### src/rtl/pc_run_ctrl_pkg.sv
// ---------------------------------------------------------------------------
// pc_run_ctrl_pkg
// Shared types and constants for the run/step/halt sequencer.
//   state_e        : sequencer state, 3-bit encoding
//   CNT_W_DEFAULT  : default width of the statistics counters
//   PC_W           : width of the PC word address (PC[11:2])
// ---------------------------------------------------------------------------
package pc_run_ctrl_pkg;

  typedef enum logic [2:0] {
    ST_IDLE  = 3'd0,
    ST_RUN   = 3'd1,
    ST_STEP  = 3'd2,
    ST_PAUSE = 3'd3,
    ST_HALT  = 3'd4
  } state_e;

  localparam int unsigned CNT_W_DEFAULT = 32;
  localparam int unsigned PC_W          = 10;

endpackage

### src/rtl/pc_run_ctrl_sat_counter.sv
// ---------------------------------------------------------------------------
// pc_run_ctrl_sat_counter
// Up-counter that sticks at all-ones instead of wrapping.
//   clk   in  1  clock, rising edge
//   rst   in  1  synchronous, active-high reset (count -> 0)
//   inc   in  1  add one this cycle
//   count out W  current count
// ---------------------------------------------------------------------------
module pc_run_ctrl_sat_counter #(
  parameter int unsigned W = 32
) (
  input  logic         clk,
  input  logic         rst,
  input  logic         inc,
  output logic [W-1:0] count
);

  logic [W-1:0] count_q;

  // NOTE: sequential state is written with non-blocking assignments so every
  // register samples pre-edge values regardless of block evaluation order.
  always_ff @(posedge clk) begin
    if (rst) begin
      count_q <= '0;
    end else if (inc && (count_q != '1)) begin
      count_q <= count_q + 1'b1;
    end
  end

  assign count = count_q;

endmodule

### src/rtl/pc_run_ctrl.sv
// ---------------------------------------------------------------------------
// pc_run_ctrl
// Run/step/halt sequencer for the single-cycle MIPS core. Generates the PC
// write-enable and counts retired instructions, taken branches and jumps.
// Optional feature macro: BREAKPOINT_EN (adds bp_valid/bp_addr/bp_hit).
//   clk        in   1      clock, rising edge
//   rst        in   1      synchronous, active-high reset
//   go         in   1      run/step button (rising edge detected here)
//   step_mode  in   1      1 = single step per go edge, 0 = free run
//   halt_req   in   1      current instruction is the halt syscall
//   branch     in   1      current instruction is a taken branch
//   jmp        in   1      current instruction is J/JR/JAL
//   pc_addr    in   10     current PC word address
//   pc_enable  out  1      PC write-enable; instruction retires when 1
//   running    out  1      state is RUN
//   halted     out  1      state is HALT
//   cycle_cnt  out  CNT_W  retired-instruction count (saturating)
//   branch_cnt out  CNT_W  retired taken-branch count (saturating)
//   jmp_cnt    out  CNT_W  retired jump count (saturating)
//   bp_valid   in   1      [BREAKPOINT_EN] breakpoint armed
//   bp_addr    in   10     [BREAKPOINT_EN] breakpoint word address
//   bp_hit     out  1      [BREAKPOINT_EN] sticky break flag, cleared by go edge
// ---------------------------------------------------------------------------
module pc_run_ctrl
  import pc_run_ctrl_pkg::*;
#(
  parameter int unsigned CNT_W = CNT_W_DEFAULT
) (
  input  logic             clk,
  input  logic             rst,
  input  logic             go,
  input  logic             step_mode,
  input  logic             halt_req,
  input  logic             branch,
  input  logic             jmp,
  input  logic [PC_W-1:0]  pc_addr,
  output logic             pc_enable,
  output logic             running,
  output logic             halted,
  output logic [CNT_W-1:0] cycle_cnt,
  output logic [CNT_W-1:0] branch_cnt,
  output logic [CNT_W-1:0] jmp_cnt
`ifdef BREAKPOINT_EN
  ,
  input  logic             bp_valid,
  input  logic [PC_W-1:0]  bp_addr,
  output logic             bp_hit
`endif
);

  state_e state_q, state_d;
  logic   go_q;
  logic   go_edge;
  logic   brk;
  logic   running_q, halted_q;

  assign go_edge = go & ~go_q;

`ifdef BREAKPOINT_EN
  logic skip_q;
  logic bp_hit_q;

  // Only free-running execution can break; skip_q lets the instruction we
  // paused on retire once after resuming.
  assign brk = (state_q == ST_RUN) & bp_valid & (pc_addr == bp_addr) & ~skip_q;

  always_ff @(posedge clk) begin
    if (rst) begin
      skip_q   <= 1'b0;
      bp_hit_q <= 1'b0;
    end else begin
      if ((state_q == ST_PAUSE) && go_edge) begin
        skip_q <= 1'b1;
      end else if (pc_enable) begin
        skip_q <= 1'b0;
      end
      // A break in the same cycle as a go edge wins: the clearing edge must
      // come after the break.
      if (brk && !halt_req) begin
        bp_hit_q <= 1'b1;
      end else if (go_edge) begin
        bp_hit_q <= 1'b0;
      end
    end
  end

  assign bp_hit = bp_hit_q;
`else
  logic unused_pc_addr;
  assign unused_pc_addr = ^pc_addr;
  assign brk            = 1'b0;
`endif

  // Mealy enable: the halt syscall and a breakpointed instruction never
  // retire. Gated by rst so a reset cycle retires nothing.
  // NOTE: every always_comb output gets a default first so no path leaves it
  // unassigned, which would otherwise infer a latch.
  always_comb begin
    pc_enable = 1'b0;
    if (!rst) begin
      case (state_q)
        ST_RUN:  pc_enable = ~halt_req & ~brk;
        ST_STEP: pc_enable = ~halt_req;
        default: pc_enable = 1'b0;
      endcase
    end
  end

  always_comb begin
    state_d = state_q;
    case (state_q)
      ST_IDLE, ST_PAUSE: begin
        if (go_edge) state_d = step_mode ? ST_STEP : ST_RUN;
      end
      ST_RUN: begin
        if (halt_req)              state_d = ST_HALT;
        else if (brk || step_mode) state_d = ST_PAUSE;
      end
      ST_STEP: state_d = halt_req ? ST_HALT : ST_PAUSE;
      ST_HALT: state_d = ST_HALT;
      default: state_d = ST_IDLE;
    endcase
  end

  // State and its decoded status outputs are registered together.
  always_ff @(posedge clk) begin
    if (rst) begin
      state_q   <= ST_IDLE;
      go_q      <= 1'b0;
      running_q <= 1'b0;
      halted_q  <= 1'b0;
    end else begin
      state_q   <= state_d;
      go_q      <= go;
      running_q <= (state_d == ST_RUN);
      halted_q  <= (state_d == ST_HALT);
    end
  end

  assign running = running_q;
  assign halted  = halted_q;

  pc_run_ctrl_sat_counter #(.W(CNT_W)) u_cycle_cnt (
    .clk   (clk),
    .rst   (rst),
    .inc   (pc_enable),
    .count (cycle_cnt)
  );

  pc_run_ctrl_sat_counter #(.W(CNT_W)) u_branch_cnt (
    .clk   (clk),
    .rst   (rst),
    .inc   (pc_enable & branch),
    .count (branch_cnt)
  );

  pc_run_ctrl_sat_counter #(.W(CNT_W)) u_jmp_cnt (
    .clk   (clk),
    .rst   (rst),
    .inc   (pc_enable & jmp),
    .count (jmp_cnt)
  );

endmodule

### config.mk
export PLATFORM = ihp-sg13g2
export DESIGN_NAME = pc_run_ctrl
export DESIGN_NICKNAME = d
export VERILOG_FILES = /design/src/rtl/pc_run_ctrl_pkg.sv /design/src/rtl/pc_run_ctrl_sat_counter.sv /design/src/rtl/pc_run_ctrl.sv
export SDC_FILE = /design/constraint.sdc
export NUM_CORES = 1
export LEC_CHECK = 0
export BUFFER_PORTS_ARGS = -buffer_cell sg13g2_buf_2
export CAP_MARGIN = 10
export CORE_MARGIN = 22
export CORE_UTILIZATION = 57
export CTS_CLUSTER_DIAMETER = 30
export DETAILED_ROUTE_END_ITERATION = 6
export PLACE_DENSITY_LB_ADDON = 0.25
export SLEW_MARGIN = 20
export SYNTH_ARGS = -nofsm -noshare
export SYNTH_HDL_FRONTEND = slang
export SYNTH_SLANG_ARGS = --single-unit
### constraint.sdc
create_clock -name clk -period 2 [get_ports clk]
set_input_delay 0.4 -clock clk [delete_from_list [all_inputs] [get_ports clk]]
set_output_delay 0.4 -clock clk [all_outputs]
set_load 0.02 [all_outputs]
==> results of run 1 <==
registers in the layout, summed over array words and instances, names as in the netlist:
register,count
go_q,1
running,1
state_q,3
u_branch_cnt.count,32
u_cycle_cnt.count,32
u_jmp_cnt.count,32
worst max-delay path by stage:
stage,slack [ns],endpoint,cells past startpoint,start
after floorplan,0.37,u_branch_cnt.count[28],9,rst
after global placement,0.15,pc_enable,6,rst
after detailed placement,0.13,pc_enable,6,rst
after CTS,0.02,pc_enable,5,state_q[2]
after global routing,0.03,pc_enable,5,state_q[0]
final,0.18,pc_enable,5,state_q[0]
worst register-to-register path: cells and delay by family (launching register included):
kind / cells / stage delay [ns]
flip-flops: 1 / 0.26
AO/OA/AOI/OAI: 2 / 0.15
AND/OR/NAND/NOR: 3 / 1.04
buffers and inverters: 1 / 0.19
Yosys cell counts (all sizes together) (5+ instances only):
cell type	n	area, sq um
and2	6	54.43
nor2	74	537.1
or2	8	78.02
or4	16	232.2
mux2	42	762.0
dfrbpq	101	4948
nand2	36	261.3
nor2b	44	399.2
and4	7	101.6
nand3	31	281.2
and3	10	127.0
inv	39	212.3
nor4	24	315.7
nand4	32	348.4
nor3	46	431.8
or3	28	359.3
nand2b	8	72.58
o21ai	44	399.2
a21oi	32	290.3
buf	48	415.5
nand3b	5	63.50
cells by family after synthesis:
group / synth area share
flops: 0.4554
xor+xnor: 0.004008
other cells: 0.0006680
mux: 0.07014
compound gates: 0.07480
buf+inv: 0.05778
simple gates: 0.3372
power groups by stage:
| stage | logic, W | clock network, W | registers, W |
|---|---|---|---|
| after floorplan | 0.000110 | 0 | 0.00281 |
| after global placement | 0.000149 | 0 | 0.00280 |
| after detailed placement | 0.000156 | 0 | 0.00281 |
| after CTS | 0.000158 | 0.00116 | 0.00277 |
| after global routing | 0.000180 | 0.00124 | 0.00277 |
| final | 0.000160 | 0.00113 | 0.00277 |
routing by layer:
| layer | share of wire | track usage |
|---|---|---|
| Metal2 | 0.56 | 0.2401 |
| Metal5 | 0 | 0 |
| Metal4 | 0.041 | 0.001765 |
| Metal3 | 0.40 | 0.1217 |
layout make-up:
type                       instances  area (sq um)  area share
tie                              101         733.0     0.05665
sequential                       101          4948      0.3824
multi-input combinational        506          5282      0.4082
clock inverter                    11         59.88    0.004628
inverter                          39         212.3     0.01641
clock buffer                      17         391.9     0.03029
timing repair buffer             152          1312      0.1014
repair_timing:
item                                    in CTS  in global routing
setup buffers                                1                  1
endpoints found under the setup margin       1                  1
pin swaps                                    1                  1
endpoints found under the hold margin        0                  0
resized for setup                            0                  0
per-stage QoR:
| stage | hold WS, ns | utilization | worst slack [ns] | area, sq um | cells |
|---|---|---|---|---|---|
| floorplan | 0.3435 | - | 0.3704 | 11590 | 795 |
| CTS | 0.2081 | 0.6898 | 0.02116 | 12930 | 926 |
| detailed placement | 0.3280 | 0.6653 | 0.1315 | 12470 | 897 |
| global route | 0.1942 | 0.6902 | 0.03288 | 12940 | 927 |
| finish | 0.2238 | 0.6902 | 0.1811 | 12940 | 927 |
| global placement | 0.3099 | 0.6653 | 0.1459 | 12470 | 897 |
==> results.toml, run 1 <==
[clock_tree]
path_clk_slew_ns = 0.04
cts_buffers = 17
cts.hold.buffers_added = 0
clkLatencyLatePin_ns = 0.34
htree_levels = 4
root_buffer = "buf_4"
cts_tree = "built"
clk_path_buf_depth = 2
cts_sinks = 101

[drt]
drt-metal2-wl_um = 12050
wl_per_cell_um = 23.31
metal4_length_um = 884
dr.pass1.iters = 4
drc_errors = 0
postRouteAntennaNets = 0
metal3_length_um = 8669
drtIter0Drc = 325
drt-total-wl_um = 21600
viasPerCell = 6.018
num_vias = 5579

[synthesis]
synthFlopType = "dfrbpq_1"
synth_area_sq_um = 10860
avgSynthCellArea_sq_um = 15.63
synth_cells = 695
ys_ff_latch = 101
seq_area_frac_synth = 0.4554
yosysWarnings = 1
ys_types = 34

[floorplanning]
n_tap_cell = 0
num_rows = 36
start_util = 0.5796
ios = 116
core_area_sq_um = 18750
die_area_sq_um = 33150
dieWidth_um = 182.1
die_h_um = 182.1

[layout]
final_cell_mix = "106 x buf_2, 101 x dfrbpq_1, 101 x tiehi"
nFillCells = 920
final_common_cell = "buf_2"
drive_gt1_frac = 0.1467
antenna_cells = 0
area_delta_synth_final_pct = 19.09
nNetsFinal = 935

[setup_path]
worst_setup_path_start_kind = "flop"
slowest_delay_ns = 0.26
crit_chain = "xor2_1, nand2_1, inv_1, buf_1, buf_2"
worstPathMaxFanout = 7
crit_buf_inv = 3
reg2reg_depth = 6
cp_top_family = "buffers and inverters"
crit_type = "flop to output pin"
r2r_start = "u_jmp_cnt.count[18]"
cp.required_ns = 1.60
worst_ep_arrival_time_ns = 1.42
rrSetupSlack_ns = 0.25
crit_path_end_kind = "output pin"
r2r-end = "u_jmp_cnt.count[3]"
crit_slowest_cell = "dfrbpq_1"

[global_route]
grt_pass1_vias = 5299
grt-ovfl-total = 0
track_usage = 0.08729
grt_max_degree = 17
grt_pass1_wl_um = 34160
antenna_found_initial = 0

[pwr]
power_w = 0.004068
p_per_area_nw_per_um2 = 314.4
power_frac_seq = 0.682
power_switching_share = 0.1575
clkPwrFrac = 0.279
pwr-share-comb = 0.039
power.switching_w = 0.0006406
p_leak_nw = 423.7
peakVddDrop_uv = 6404
p_int_w = 0.003427

[placement]
io_buffers = 105
place_hpwl_um = 16950
gp_congestion = 0.5282

[timing]
rsz0062_at_grt = "no"
fin_skew_ns = 0.004426
setup_viol = 0
max_freq_mhz = 549.8
tightest_slew_ns = 0.4421
period_share = 0.9095
tns_ns = 0
fin_crit_ns = 1.819
slew_headroom = 0.8237
drv_fanout = 1
hold_violations = 0
final-max-slew-violation-count = 0

[worst_hold_path]
hold_path_class = "input port to flop"
hold_path_depth = 2
hold_start = "go"
hold_end = "go_q"

[outcome]
violations = "fanout limit"
status = "complete, but fails checks"

[flow_run]
maxCapViolCount = 0
Power figures use the tool's default switching activity.
==> run 2, diff against run 1 <==
CORE_UTILIZATION = 56   (was 57)
GPL_ROUTABILITY_DRIVEN = 1   (was unset)
SYNTH_HIERARCHICAL = 1   (was unset)
==> results.toml, run 2 <==
[outcome]
status = "complete, but fails checks"
violations = "fanout limit"

[drt]
drtIter0Drc = 294
dr.pass1.iters = 4
postRouteAntennaNets = 0
drt-total-wl_um = 19530
drc_errors = 0
num_vias = 5009
viasPerCell = 5.738
wl_per_cell_um = 22.38

[layout]
layout.cells.non_filler = 873
area_delta_synth_final_pct = 22.33
multi_input_area_sq_um = 4632
nFillCells = 844
drive_gt1_frac = 0.2050
final_cell_mix = "109 x buf_2, 101 x dfrbpq_1, 101 x tiehi"
final_common_cell = "buf_2"
nNetsFinal = 881
seqCellArea_sq_um = 4948
antenna_cells = 0

[clock_tree]
cts_tree = "built"
cts.hold.buffers_added = 0
cts_setup_buffers = 0
htree_levels = 4
cts_buffers = 17
cts_sinks = 101
clkLatencyLatePin_ns = 0.33
cts_resized = 0
clk_path_buf_depth = 2
root_buffer = "buf_4"
path_clk_slew_ns = 0.04

[setup_path]
cpMostUsedCell = "buf_1"
cp.required_ns = 2.20
worst_ep_arrival_time_ns = 2.01
crit_type = "flop to flop"
crit_slowest_cell = "dfrbpq_1"
cp_top_family = "simple AND/OR/NAND/NOR gates"
worst_setup_path_start_kind = "flop"
crit_chain = "xnor2_1, nor3_2, buf_1, nand2_1, nor4_2, buf_1, nand3_1, buf_2, or3_1, a21oi_1"
worstPathMaxFanout = 8
crit_path_end_kind = "flop"
slowest_delay_ns = 0.27
worst-path-stages = 10
crit_buf_inv = 3
reg2reg_depth = 10

[pwr]
power_switching_share = 0.1509
pwr-share-comb = 0.031
peakVddDrop_uv = 8814
power_frac_seq = 0.688
p_per_area_nw_per_um2 = 326.4
power.switching_w = 0.0006065
p_int_w = 0.003414
p_leak_nw = 401.2
clkPwrFrac = 0.281

[timing]
period_share = 0.9029
tightest_slew_ns = 0.3649
slew_headroom = 0.8545
hold_violations = 0
final-max-slew-violation-count = 0
timing.hold.ws_ns = 0.2324
fin_crit_ns = 1.806
setup_viol = 0
drv_fanout = 1
finalWorstSetupSlack_ns = 0.1942
max_freq_mhz = 553.8
tns_ns = 0
fin_skew_ns = 0.004298
rsz0062_at_grt = "no"

[placement]
place_inst = 845
io_buffers = 105
place_hpwl_um = 15330
place_ws_ns = -0.01940
gp_congestion = 0.5329

[floorplanning]
dieWidth_um = 178.1
die_area_sq_um = 31710
num_rows = 35
start_util = 0.5683
ios = 116
n_tap_cell = 0
core_area_sq_um = 17720
die_h_um = 178.1

[global_route]
grt_max_degree = 17
antenna_found_initial = 0
track_usage = 0.08402
grt-ovfl-total = 0
grt_pass1_wl_um = 31130
grt_pass1_vias = 4904

[synthesis]
avgSynthCellArea_sq_um = 16.40
synth_top_cells_by_count = "101 x dfrbpq_1, 60 x o21ai_1, 45 x a21oi_1"
seq_area_frac_synth = 0.4914
ys_types = 34
ys_ff_latch = 101
synth_cells = 614
yosysTopAreaCell = "dfrbpq_1"
synth_area_sq_um = 10070
yosysTopAreaCellShare = 0.4914
synthTopCellsByArea = "dfrbpq_1 49%, o21ai_1 5.4%, a21oi_1 4.1%, nand4_1 3.9%, nor2_1 3.2%"
synthFlopType = "dfrbpq_1"
yosysWarnings = 6
post-synth-top-count-cell = "dfrbpq_1"

[flow_run]
maxCapViolCount = 0

[worst_hold_path]
hold_path_depth = 2
hold_path_class = "input port to flop"
run 2: cell count changes in the layout (fill, tap and decap cells not counted), sizes merged, moves of 8 or more:
cell   delta
mux2     -41
nor3     -21
a21oi    +27
nor2     -30
o21ai    +16
or3       +8
xor2     +14
nor4     -15
and2     +15
xnor2    +14
nor2b    -35
or4      -16
run 2: routing by layer:
layer   vias to the layer above  wire length (um)  global-route usage
Metal4                        2               605           0.0004354
Metal1                     2658                 -                   -
Metal3                      126              7573              0.1117
Metal5                        -                 6                   0
Metal2                     2223             11350              0.2399
run 2: kinds of logic after synthesis:
group / Yosys count / synth area share
other: 4 / 0.002883
XOR/XNOR: 31 / 0.04469
AO/OA/AOI/OAI: 127 / 0.1256
buffers and inverters: 60 / 0.04559
AND/OR/NAND/NOR: 290 / 0.2878
flip-flops: 101 / 0.4914
multiplexers: 1 / 0.001982
run 2: power groups by stage:
| stage | logic (W) | registers, W | clock network [W] |
|---|---|---|---|
| final | 0.000125 | 0.00276 | 0.00113 |
| after global routing | 0.000141 | 0.00276 | 0.00122 |
| after CTS | 0.000122 | 0.00276 | 0.00116 |
| after detailed placement | 0.000122 | 0.00280 | 0 |
| after global placement | 0.000119 | 0.00280 | 0 |
| after floorplan | 0.0000910 | 0.00280 | 0 |
run 2: cell type report:
type                       instances  area share
clock buffer                      17     0.03182
clock inverter                    11    0.004862
inverter                          38     0.01679
multi-input combinational        449      0.3761
sequential                       101      0.4017
tie                              101     0.05952
timing repair buffer             156      0.1092
run 2: path summary, 6_finish.rpt:
check                       from               endpoint  slack (ns)
max                   state_q[0]  u_cycle_cnt/count[22]        0.19
min                           go                   go_q        0.23
max reg2reg           state_q[0]  u_cycle_cnt/count[22]        0.19
min reg2reg  u_jmp_cnt/count[18]    u_jmp_cnt/count[18]        0.32
run 2: metrics by stage:
stage	cell area, sq um	total power [W]	util
6_report	12320	0.004020	0.6951
5_1_grt	12320	0.004129	0.6951
4_1_cts	12320	0.004049	0.6951
3_5_place_dp	11860	0.002918	0.6696
3_3_place_gp	11860	0.002914	0.6696
2_1_floorplan	10770	0.002887	-
==> run 3, diff against run 2 <==
clock period = 1.9 ns   (was 2 ns; I/O delays follow)
==> results.toml, run 3 (synthesis gave the netlist of run 2 again) <==
[global_route]
antenna_found_initial = 0
track_usage = 0.08324
grt_pass1_wl_um = 30990
grt_max_degree = 17
grt-ovfl-total = 0
grt_pass1_vias = 4945

[floorplanning]
start_util = 0.5683
core_area_sq_um = 17720
die_h_um = 178.1
num_rows = 35
die_area_sq_um = 31710
n_tap_cell = 0
ios = 116
dieWidth_um = 178.1

[clock_tree]
cts_setup_buffers = 0
htree_levels = 4
cts_tree = "built"
cts_buffers = 17
cts.hold.buffers_added = 0
root_buffer = "buf_4"
clkLatencyLatePin_ns = 0.34
cts_resized = 0
clk_path_buf_depth = 2
cts_sinks = 101
path_clk_slew_ns = 0.04

[timing]
period_share = 0.9247
final-max-slew-violation-count = 0
drv_fanout = 1
rsz0062_at_grt = "no"
finalWorstSetupSlack_ns = 0.1431
slew_headroom = 0.8556
fin_skew_ns = 0.007147
tightest_slew_ns = 0.3619
fin_crit_ns = 1.757
setup_viol = 0
max_freq_mhz = 569.2
hold_violations = 0

[setup_path]
r2r_start = "state_q[2]"
crit_path_end_kind = "flop"
rrSetupSlack_ns = 0.14
crit_slowest_cell = "dfrbpq_1"
r2r-end = "u_jmp_cnt/count[27]"
cp.required_ns = 2.11
worst_ep_arrival_time_ns = 1.96
crit_chain = "or2_2, nor3_2, and2_2, nand2_2, nor4_2, nand4_1, buf_1, or3_2, a21oi_1"
reg2reg_depth = 9
crit_type = "flop to flop"
worstPathMaxFanout = 7
worst_setup_path_start_kind = "flop"
slowest_delay_ns = 0.21

[placement]
post_dp_cell_area_sq_um = 11830
place_hpwl_um = 14910
place_inst = 841
io_buffers = 105
gp_congestion = 0.5276
place_ws_ns = -0.09734

[layout]
layout.cells.non_filler = 872
drive_gt1_frac = 0.2064
area_delta_synth_final_pct = 22.26
nFillCells = 872
antenna_cells = 0
final_common_cell = "buf_2"
nNetsFinal = 880
final_cell_area_sq_um = 12310
final_cell_mix = "107 x buf_2, 101 x dfrbpq_1, 101 x tiehi"
utilization = 0.6947

[drt]
viasPerCell = 5.745
dr.pass1.iters = 4
wl_per_cell_um = 21.94
drtIter0Drc = 262
num_vias = 5010
drc_errors = 0
drt-total-wl_um = 19130
postRouteAntennaNets = 0

[pwr]
power_w = 0.004235
peakVddDrop_uv = 7498
p_per_area_nw_per_um2 = 344.0
p_leak_nw = 393.5

[flow_run]
maxCapViolCount = 0

[worst_hold_path]
hold_end = "go_q"
hold_path_depth = 2
hold_start = "go"
hold_path_class = "input port to flop"

[outcome]
status = "complete, but fails checks"
violations = "fanout limit"
==> run 3: area by class of cell <==
| type | instances | area (sq um) | area share |
|---|---|---|---|
| flip-flops and latches | 101 | 4948 | 0.4020 |
| multi-input cells | 449 | 4643 | 0.3772 |
| repair buffers | 155 | 1326 | 0.1078 |
| tie cells | 101 | 733.0 | 0.05955 |
| clock buffers | 17 | 391.9 | 0.03184 |
| inverters | 38 | 206.8 | 0.01680 |
| clock inverters | 11 | 59.88 | 0.004864 |
==> run 3: per-layer routing <==
metal / vias up / wire length (um) / track usage
Metal4: 0 / 382 / 0
Metal5: - / 0 / 0
Metal1: 2661 / - / -
Metal2: 2253 / 10970 / 0.2274
Metal3: 96 / 7773 / 0.1188
==> run 3: per-stage QoR <==
stage | setup TNS, ns | hold WS [ns]
floorplan | 0 | 0.3445
global placement | -0.6079 | 0.3032
detailed placement | -1.290 | 0.3119
CTS | 0 | 0.1960
global route | 0 | 0.1733
finish | 0 | 0.2069
==> run 3: critical path, delay by kind of cell, from the launching register on <==
family	cells	cell delay, ns
and+or+nand+nor	7	1.17
DFF	1	0.21
buffers and inverters	1	0.17
AOI/OAI and AO/OA	1	0.09
==> run 3: where the power goes <==
part	internal [W]	switching [W]
Sequential	0.00290	0.0000146
Combinational	0.0000444	0.0000859
Clock	0.000653	0.000540
Total	0.00359	0.000641
==> run 3: worst max-delay path by stage <==
stage	start	to	depth (start not counted)
final	state_q[2]	u_jmp_cnt/count[27]	9
after detailed placement	rst	u_jmp_cnt/count[27]	10
after floorplan	rst	u_cycle_cnt/count[27]	9
after global routing	state_q[2]	u_jmp_cnt/count[27]	9
after CTS	state_q[0]	u_branch_cnt/count[12]	9
after global placement	rst	u_branch_cnt/count[12]	10
